File: src/rtl/writeback_stage.sv
// Final pipeline stage: turns completed execute results, or load data, into register-file writes.
// Latency: ALU op writes 1 cycle after accept; a load writes 1 cycle after mem_rvalid (3 cycles minimum).
// Backpressure: in_ready is high only in IDLE or WRITE, so loads stall execute until their data returns.
module writeback_stage #(
    parameter int TIMEOUT = 16,
    parameter int CNT_W   = 32
) (
    input  logic             clk,
    input  logic             rst_n,
    input  logic             in_valid,
    output logic             in_ready,
    input  logic [4:0]       in_rd,
    input  logic [31:0]      in_result,
    input  logic             in_mem_to_reg,
    input  logic             in_reg_write,
    output logic             mem_req,
    output logic [31:0]      mem_addr,
    input  logic             mem_rvalid,
    input  logic [31:0]      mem_rdata,
    output logic             wb_we,
    output logic [4:0]       wb_addr,
    output logic [31:0]      wb_data,
    output logic             busy,
    output logic             timeout_err,
    output logic [CNT_W-1:0] retire_count
);

    localparam int          TW  = (TIMEOUT > 1) ? $clog2(TIMEOUT + 1) : 1;
    localparam logic [31:0] TMO = 32'(TIMEOUT);

    typedef enum logic [1:0] {IDLE, MEM_REQ, MEM_WAIT, WRITE} state_t;

    state_t        state_q, state_d;
    logic [4:0]    rd_q;
    logic          rw_q;
    logic [TW-1:0] tmo_cnt;
    logic          tmo_hit;
    logic          accept;
    logic          we_d;

    assign in_ready = (state_q == IDLE) || (state_q == WRITE);
    assign busy     = (state_q != IDLE);
    assign mem_req  = (state_q == MEM_REQ);
    assign accept   = in_valid && in_ready;
    assign tmo_hit  = (TIMEOUT > 0) && ((32'(tmo_cnt) + 32'd1) == TMO);

    always_comb begin
        state_d = state_q;
        we_d    = 1'b0;
        case (state_q)
            IDLE, WRITE: begin
                if (in_valid) begin
                    if (in_mem_to_reg) begin
                        state_d = MEM_REQ;
                    end else begin
                        state_d = WRITE;
                        we_d    = in_reg_write && (in_rd != 5'd0);
                    end
                end else begin
                    state_d = IDLE;
                end
            end
            MEM_REQ: state_d = MEM_WAIT;
            MEM_WAIT: begin
                if (mem_rvalid) begin
                    state_d = WRITE;
                    we_d    = rw_q && (rd_q != 5'd0);
                end else if (tmo_hit) begin
                    state_d = IDLE;
                end
            end
            default: state_d = IDLE;
        endcase
    end

    always_ff @(posedge clk or negedge rst_n) begin
        if (!rst_n) begin
            state_q      <= IDLE;
            rd_q         <= '0;
            rw_q         <= 1'b0;
            mem_addr     <= '0;
            tmo_cnt      <= '0;
            wb_we        <= 1'b0;
            wb_addr      <= '0;
            wb_data      <= '0;
            timeout_err  <= 1'b0;
            retire_count <= '0;
        end else begin
            state_q <= state_d;
            wb_we   <= we_d;
            if (accept) begin
                rd_q <= in_rd;
                rw_q <= in_reg_write;
                if (in_mem_to_reg) mem_addr <= in_result;
            end
            // wb_addr/wb_data only move when a real write is issued, so they hold otherwise
            if (we_d) begin
                if (state_q == MEM_WAIT) begin
                    wb_addr <= rd_q;
                    wb_data <= mem_rdata;
                end else begin
                    wb_addr <= in_rd;
                    wb_data <= in_result;
                end
            end
            if (state_q == MEM_WAIT) tmo_cnt <= tmo_cnt + TW'(1);
            else                     tmo_cnt <= '0;
            if (state_q == MEM_WAIT && !mem_rvalid && tmo_hit) timeout_err <= 1'b1;
            if (state_q == WRITE) retire_count <= retire_count + CNT_W'(1);
        end
    end

endmodule

File: config.mk
export PLATFORM = ihp-sg13g2
export DESIGN_NAME = writeback_stage
export DESIGN_NICKNAME = d
export VERILOG_FILES = /design/src/rtl/writeback_stage.sv
export SDC_FILE = /design/constraint.sdc
export NUM_CORES = 1
export LEC_CHECK = 0
export ABC_AREA = 1
export ABC_CLOCK_PERIOD_IN_PS = 1800
export BUFFER_PORTS_ARGS = -buffer_cell sg13g2_buf_2
export CAP_MARGIN = 30
export CORE_ASPECT_RATIO = 0.6
export CORE_MARGIN = 25
export CORE_UTILIZATION = 46
export CTS_CLUSTER_DIAMETER = 150
export CTS_CLUSTER_SIZE = 6
export DETAILED_ROUTE_END_ITERATION = 10
export PLACE_DENSITY = 0.78
export SLEW_MARGIN = 10
export SYNTH_ARGS = -nofsm -noshare
export SYNTH_HDL_FRONTEND = slang
export SYNTH_SLANG_ARGS = --single-unit
File: constraint.sdc
create_clock -name clk -period 1.8 [get_ports clk]
set_clock_uncertainty 0.15 [all_clocks]
set_input_delay 0.54 -clock clk [delete_from_list [all_inputs] [get_ports clk]]
set_output_delay 0.54 -clock clk [all_outputs]
set_load 0.02 [all_outputs]
==> flow_summary.json, run 1 <==
{
  "finalCoreUtilization": 0.678,
  "grt_max_degree": 17,
  "ios": 181,
  "routedWlPerCell_um": 29.5,
  "syn_to_final_growth_pct": 41.9,
  "routed_wl_mm": 24.6,
  "crit_path_end_kind": "flop",
  "setup-tns-final_ps": -110,
  "synth_top_area_frac": 0.617,
  "max_cap_violations": 0,
  "drv_slew": 0,
  "yosysSeqAreaShare": 0.617,
  "cts_inserted_buffers": 49,
  "yosysTopAreaCell": "dfrbpq_1",
  "drt_iter0_drc": 386,
  "first_global_vias": 4931,
  "ys_top_cells_by_area": "dfrbpq_1, nor2_1, a21oi_1",
  "path_clk_slew_ps": 20,
  "setup_viol": 6,
  "status": "finished with violations",
  "final_cell_area_um2": 13100,
  "die-area_um2": 37100,
  "dp.cells": 752,
  "first_pass_iters": 5,
  "drc": 0,
  "period_share": 1.02,
  "drv_fanout": 1,
  "grt_pass1_wl_mm": 36.3,
  "drive_above_1_share": 0.329,
  "violations": "max-fanout violations, negative setup slack",
  "portBuffers": 180,
  "power_leakage_uw": 0.502,
  "core_area_um2": 19300,
  "hold_class": "flop to flop",
  "h-tree-depth": 5,
  "synthCells": 520,
  "hold-worst-slack_ps": 119,
  "yosys-top-cells-count": "dfrbpq_1, nor2_1, a21oi_1, inv_1, nand2_1",
  "rr_startpoint": "retire_count[1]",
  "slew_headroom": 0.880,
  "rsz0062_at_grt": "yes",
  "antenna_found_initial": 0,
  "finalHoldViolCount": 0,
  "vias_per_cell": 5.66,
  "fin_ws_ps": -41.9,
  "ys_types": 19,
  "period_needed_ps": 1840,
  "cp.required_ps": 1890,
  "ys_ff_latch": 116,
  "layoutNonFillerInstCount": 833,
  "timing.fmax_ghz": 0.543,
  "max-clock-path-buffers": 3,
  "row_count": 28,
  "dr_total_vias": 4717,
  "fillers": 867,
  "cts_num_sinks": 116,
  "gp_congestion": 0.582,
  "track_usage": 0.0860,
  "die_y_um": 160,
  "die_x_um": 233,
  "well_tap_count": 0,
  "placed_area_um2": 11300,
  "cts_tree": "done",
  "cp_max_fo": 3,
  "drtAntennaViolNets": 0,
  "start_util": 0.478,
  "postSynthAreaPerCell_um2": 17.7,
  "hpwl_mm": 19.1,
  "crit_type": "flop to flop",
  "ys.flop_type": "dfrbpq_1",
  "syn_nets": 595,
  "yosysWarnings": 1,
  "min-delay-start": "tmo_cnt[0]",
  "grt-ovfl-total": 0,
  "irDropWorstVdd_uv": 15400,
  "layout.nets": 898,
  "p_per_area_nw_per_um2": 884,
  "antennaDiodeCount": 0,
  "synth_most_common_cell": "dfrbpq_1",
  "cts_root_buffer": "buf_8",
  "crit_start": "retire_count[1]",
  "insertion_delay_ps": 360,
  "tightest_slew_ps": 302,
  "crit_path_start_kind": "flop",
  "cp.arrival_ps": 1930,
  "syn_area_um2": 9200
}
routing by layer:
layer / GRT usage / vias up / wire length [µm]
Metal1: - / 2409 / -
Metal4: 0.000933 / 0 / 643
Metal3: 0.138 / 107 / 11000
Metal2: 0.213 / 2201 / 12900
Metal5: 0 / - / 0
layout make-up:
type / instances / area, µm² / area share
clock inverters: 12 / 65.3 / 0.00500
repair buffers: 276 / 2400 / 0.184
inverters: 50 / 276 / 0.0211
flip-flops and latches: 116 / 5700 / 0.436
multi-input cells: 330 / 3120 / 0.239
clock buffers: 49 / 1500 / 0.115
kinds of logic (layout without fill, tap and decap cells):
logic type | after synthesis | count (layout) | synth area share
AO/OA/AOI/OAI | 107 | 107 | 0.105
multiplexers | 16 | 16 | 0.0315
XOR/XNOR | 20 | 20 | 0.0315
AND/OR/NAND/NOR | 187 | 187 | 0.166
flip-flops | 116 | 116 | 0.617
buffers and inverters | 74 | 387 | 0.0485
timing repair:
action	in CTS	in global routing
endpoints found under the setup margin	2	32
gates resized for setup	2	20
hold buffers	0	0
setup buffers	2	19
pin swaps	1	10
worst max-delay path, cell delays in order (launching register included):
cell      delay (ps)
dfrbpq_2         190
nand2_2           60
buf_1             80
nor2_2            70
nand3_1          190
nor3_2           120
nand4_1          170
nor3_2           130
nand4_1          170
nor3_2           150
nand4_1          120
nand2_1           60
nand2_1           50
where the power goes:
part	total (µW)	switching, µW	internal [µW]
Clock	3690	1050	2650
Sequential	5070	327	4740
Combinational	2780	1720	1070
Total	11500	3090	8460
placed cells by master (no fill, tap or decap), types with 5 or more instances in the layout:
cell type	count
xnor2_1	14
nand3_1	10
buf_4	5
buf_8	34
buf_1	79
nor3_2	7
a21oi_1	66
nand2b_1	18
nor3_1	5
o21ai_1	41
buf_16	16
xor2_1	6
mux2_1	16
nand4_1	9
nand2_1	44
dfrbpq_2	8
dfrbpq_1	108
buf_2	191
inv_1	60
nor2_1	80
metrics by stage:
step           setup slack (ps)  power, µW
2_1_floorplan              13.6       6480
3_3_place_gp               50.8       7680
3_5_place_dp              -82.1       7800
4_1_cts                    40.2      11500
5_1_grt                    -182      12000
6_report                  -41.9      11500
path summary, 6_finish.rpt:
| check | to | slack [ps] | cells past startpoint |
|---|---|---|---|
| hold reg to reg | tmo_cnt[0] | 120 | 1 |
| hold / removal | tmo_cnt[0] | 120 | 1 |
| min in group asynchronous | wb_data[28] | 430 | 2 |
| max in group asynchronous | wb_data[24] | 730 | 3 |
| setup reg to reg | retire_count[30] | -40 | 12 |
| setup / recovery | retire_count[30] | -40 | 12 |
sequential cells by signal, indices dropped and copies added, names as in the netlist:
name and count:
mem_addr 32, retire_count 32, wb_data 32, rd_q 5, tmo_cnt 5, wb_addr 5, state_q 2, rw_q 1
timeout_err 1, wb_we 1
No activity file was read; power rests on OpenSTA's default activity.
==> inputs of run 2 (changes only) <==
--- a/config.mk
+++ b/config.mk
@@ -10,7 +10,7 @@
 export BUFFER_PORTS_ARGS = -buffer_cell sg13g2_buf_2
 export CAP_MARGIN = 30
 export CORE_ASPECT_RATIO = 0.6
-export CORE_MARGIN = 25
+export CORE_MARGIN = 30
 export CORE_UTILIZATION = 46
 export CTS_CLUSTER_DIAMETER = 150
 export CTS_CLUSTER_SIZE = 6
==> run 2 against run 1 <==
  * Register-to-register slack is essentially flat
  * First-iteration DRC count fell by 25%
  * The flow still finishes with violations (max-fanout violations, negative setup slack)
  * Worst hold slack worse by 2.3 ps
  * Flip-flop and latch count did not move
  * Clock power about the same
  * Critical path type unchanged
==> flow_summary.json, run 2 (same netlist as run 1, synthesis figures left out) <==
{
  "status": "finished with violations",
  "violations": "max-fanout violations, negative setup slack",
  "routedWlPerCell_um": 30.2,
  "antennaDiodeCount": 0,
  "ios": 181,
  "setup_viol": 2,
  "period_needed_ps": 1830,
  "cp.arrival_ps": 1910,
  "cts_hold_buf": 0,
  "finalHoldViolCount": 0,
  "max_cap_violations": 0,
  "cts_inserted_buffers": 49,
  "mostFrequentLayoutCell": "buf_2",
  "cp_num_buf_inv": 2,
  "final_cell_area_um2": 13200,
  "crit_path_end_kind": "flop",
  "path_cells": "nand2_2 -> buf_1 -> nor3_2 -> nand4_1 -> buf_2 -> nor3_2 -> nand4_1 -> nor3_2 -> nand4_1 -> nor3_2 -> xor2_1",
  "metal3_length_mm": 11.0,
  "min_path_cells": 1,
  "netSwitchingPower_uw": 3110,
  "crit_path_start_kind": "flop",
  "period_share": 1.02,
  "hold_end": "tmo_cnt[0]",
  "cp.required_ps": 1870,
  "placed_area_um2": 11300,
  "pwr-share-clk": 0.318,
  "p_per_area_nw_per_um2": 877,
  "mostFrequentLayoutCells": "buf_2, dfrbpq_1, buf_1, nor2_1, a21oi_1",
  "row_count": 28,
  "rsz0062_at_grt": "yes",
  "dp.cells": 753,
  "irDropWorstVdd_uv": 12800,
  "max-clock-path-buffers": 3,
  "r2r_slack_ps": -30,
  "reg.largest.list": "mem_addr (32), retire_count (32), wb_data (32)",
  "drv_slew": 0,
  "vias_per_cell": 5.70,
  "track_usage": 0.0812,
  "well_tap_count": 0,
  "hpwl_mm": 19.7,
  "crit_family": "simple AND/OR/NAND/NOR gates",
  "hold-worst-slack_ps": 117,
  "min-delay-start": "tmo_cnt[0]",
  "combPwrFrac": 0.244,
  "layout.nets": 912,
  "routed_wl_mm": 25.6,
  "cts_tree": "done",
  "power_leakage_uw": 0.490,
  "slew_headroom": 0.905,
  "tightest_slew_ps": 239,
  "h-tree-depth": 5,
  "dr_total_vias": 4826,
  "first_pass_iters": 4,
  "drv_fanout": 1,
  "grt-ovfl-total": 0,
  "hold_class": "flop to flop",
  "fin_ws_ps": -31.5,
  "grt_pass1_wl_mm": 37.9,
  "die_x_um": 243,
  "syn_to_final_growth_pct": 43.5,
  "antenna_found_initial": 0,
  "timing.fmax_ghz": 0.546,
  "layoutNonFillerInstCount": 847,
  "die-area_um2": 41100,
  "cp_max_fo": 3,
  "wl_metal4_um": 555,
  "cp_common_cell": "nor3_2",
  "grt_max_degree": 17,
  "drt_iter0_drc": 290,
  "r2r.worst_path.cells": 11,
  "p_int_uw": 8470,
  "insertion_delay_ps": 360,
  "sw_frac_of_total": 0.269,
  "cts_num_sinks": 116,
  "slowest_delay_ps": 190,
  "drtAntennaViolNets": 0,
  "core_area_um2": 19300,
  "power.total_uw": 11600,
  "die_y_um": 170,
  "gp_congestion": 0.590,
  "first_global_vias": 5054,
  "crit_type": "flop to flop",
  "path_clk_slew_ps": 20,
  "cts_root_buffer": "buf_8",
  "drive_above_1_share": 0.325,
  "start_util": 0.478,
  "drc": 0,
  "power_frac_seq": 0.438,
  "drt-metal2-wl_mm": 14.1,
  "portBuffers": 180,
  "dp_slack_ps": -12.9,
  "slowest_stage": "dfrbpq_2",
  "rr_startpoint": "state_q[1]",
  "r2r-end": "retire_count[29]"
}
run 2: cell types whose count changed in the layout (fill, tap and decap cells not counted), sizes merged:
cell / change
buf: +14
run 2: final cells by class:
cell class / count / area [µm²]
clock buffer: 49 / 1500
clock inverter: 12 / 65.3
fill: 892 / 6040
inverter: 50 / 276
multi-input combinational: 330 / 3130
sequential: 116 / 5690
timing repair buffer: 290 / 2540
run 2: worst max path at each step:
stage,to,cells after the start,start,slack (ps)
after floorplan,retire_count[30],11,retire_count[0],10
after detailed placement,retire_count[28],10,state_q[0],-10
after global routing,retire_count[30],12,state_q[1],-170
final,retire_count[29],11,state_q[1],-30
after global placement,retire_count[30],10,state_q[1],50
after CTS,retire_count[27],11,state_q[0],-50
run 2: power groups by stage:
stage / clock network [µW] / logic (µW) / registers, µW
final: 3690 / 2830 / 5070
after global routing: 3840 / 3090 / 5140
after CTS: 3710 / 2810 / 5080
after detailed placement: 0 / 2760 / 5080
after global placement: 0 / 2690 / 5030
after floorplan: 0 / 1010 / 5470
run 2: timing repair:
action | CTS | global route
setup buffers | 29 | 13
endpoints found under the setup margin | 5 | 46
hold endpoints to repair | 0 | 0
gates resized for setup | 6 | 18
pin swaps | 9 | 12
gates cloned | 0 | 0
run 2: stage by stage:
stage,setup TNS [ps],utilization
CTS,-211,0.680
detailed placement,-15.6,0.587
global placement,0,0.587
floorplan,0,-
global route,-643,0.686
finish,-61.7,0.686
run 2: metal layers:
| metal | vias up | GRT usage | part of all wire |
|---|---|---|---|
| Metal5 | - | 0 | 0 |
| Metal4 | 0 | 0.00138 | 0.022 |
| Metal3 | 99 | 0.129 | 0.43 |
| Metal2 | 2291 | 0.202 | 0.55 |
| Metal1 | 2436 | - | - |
run 2: worst register-to-register path, stage by stage (launching register included):
cell and delay [ps]:
dfrbpq_2 190, nand2_2 80, buf_1 90, nor3_2 120, nand4_1 130, buf_2 110, nor3_2 90, nand4_1 160
nor3_2 130, nand4_1 190, nor3_2 130, xor2_1 130
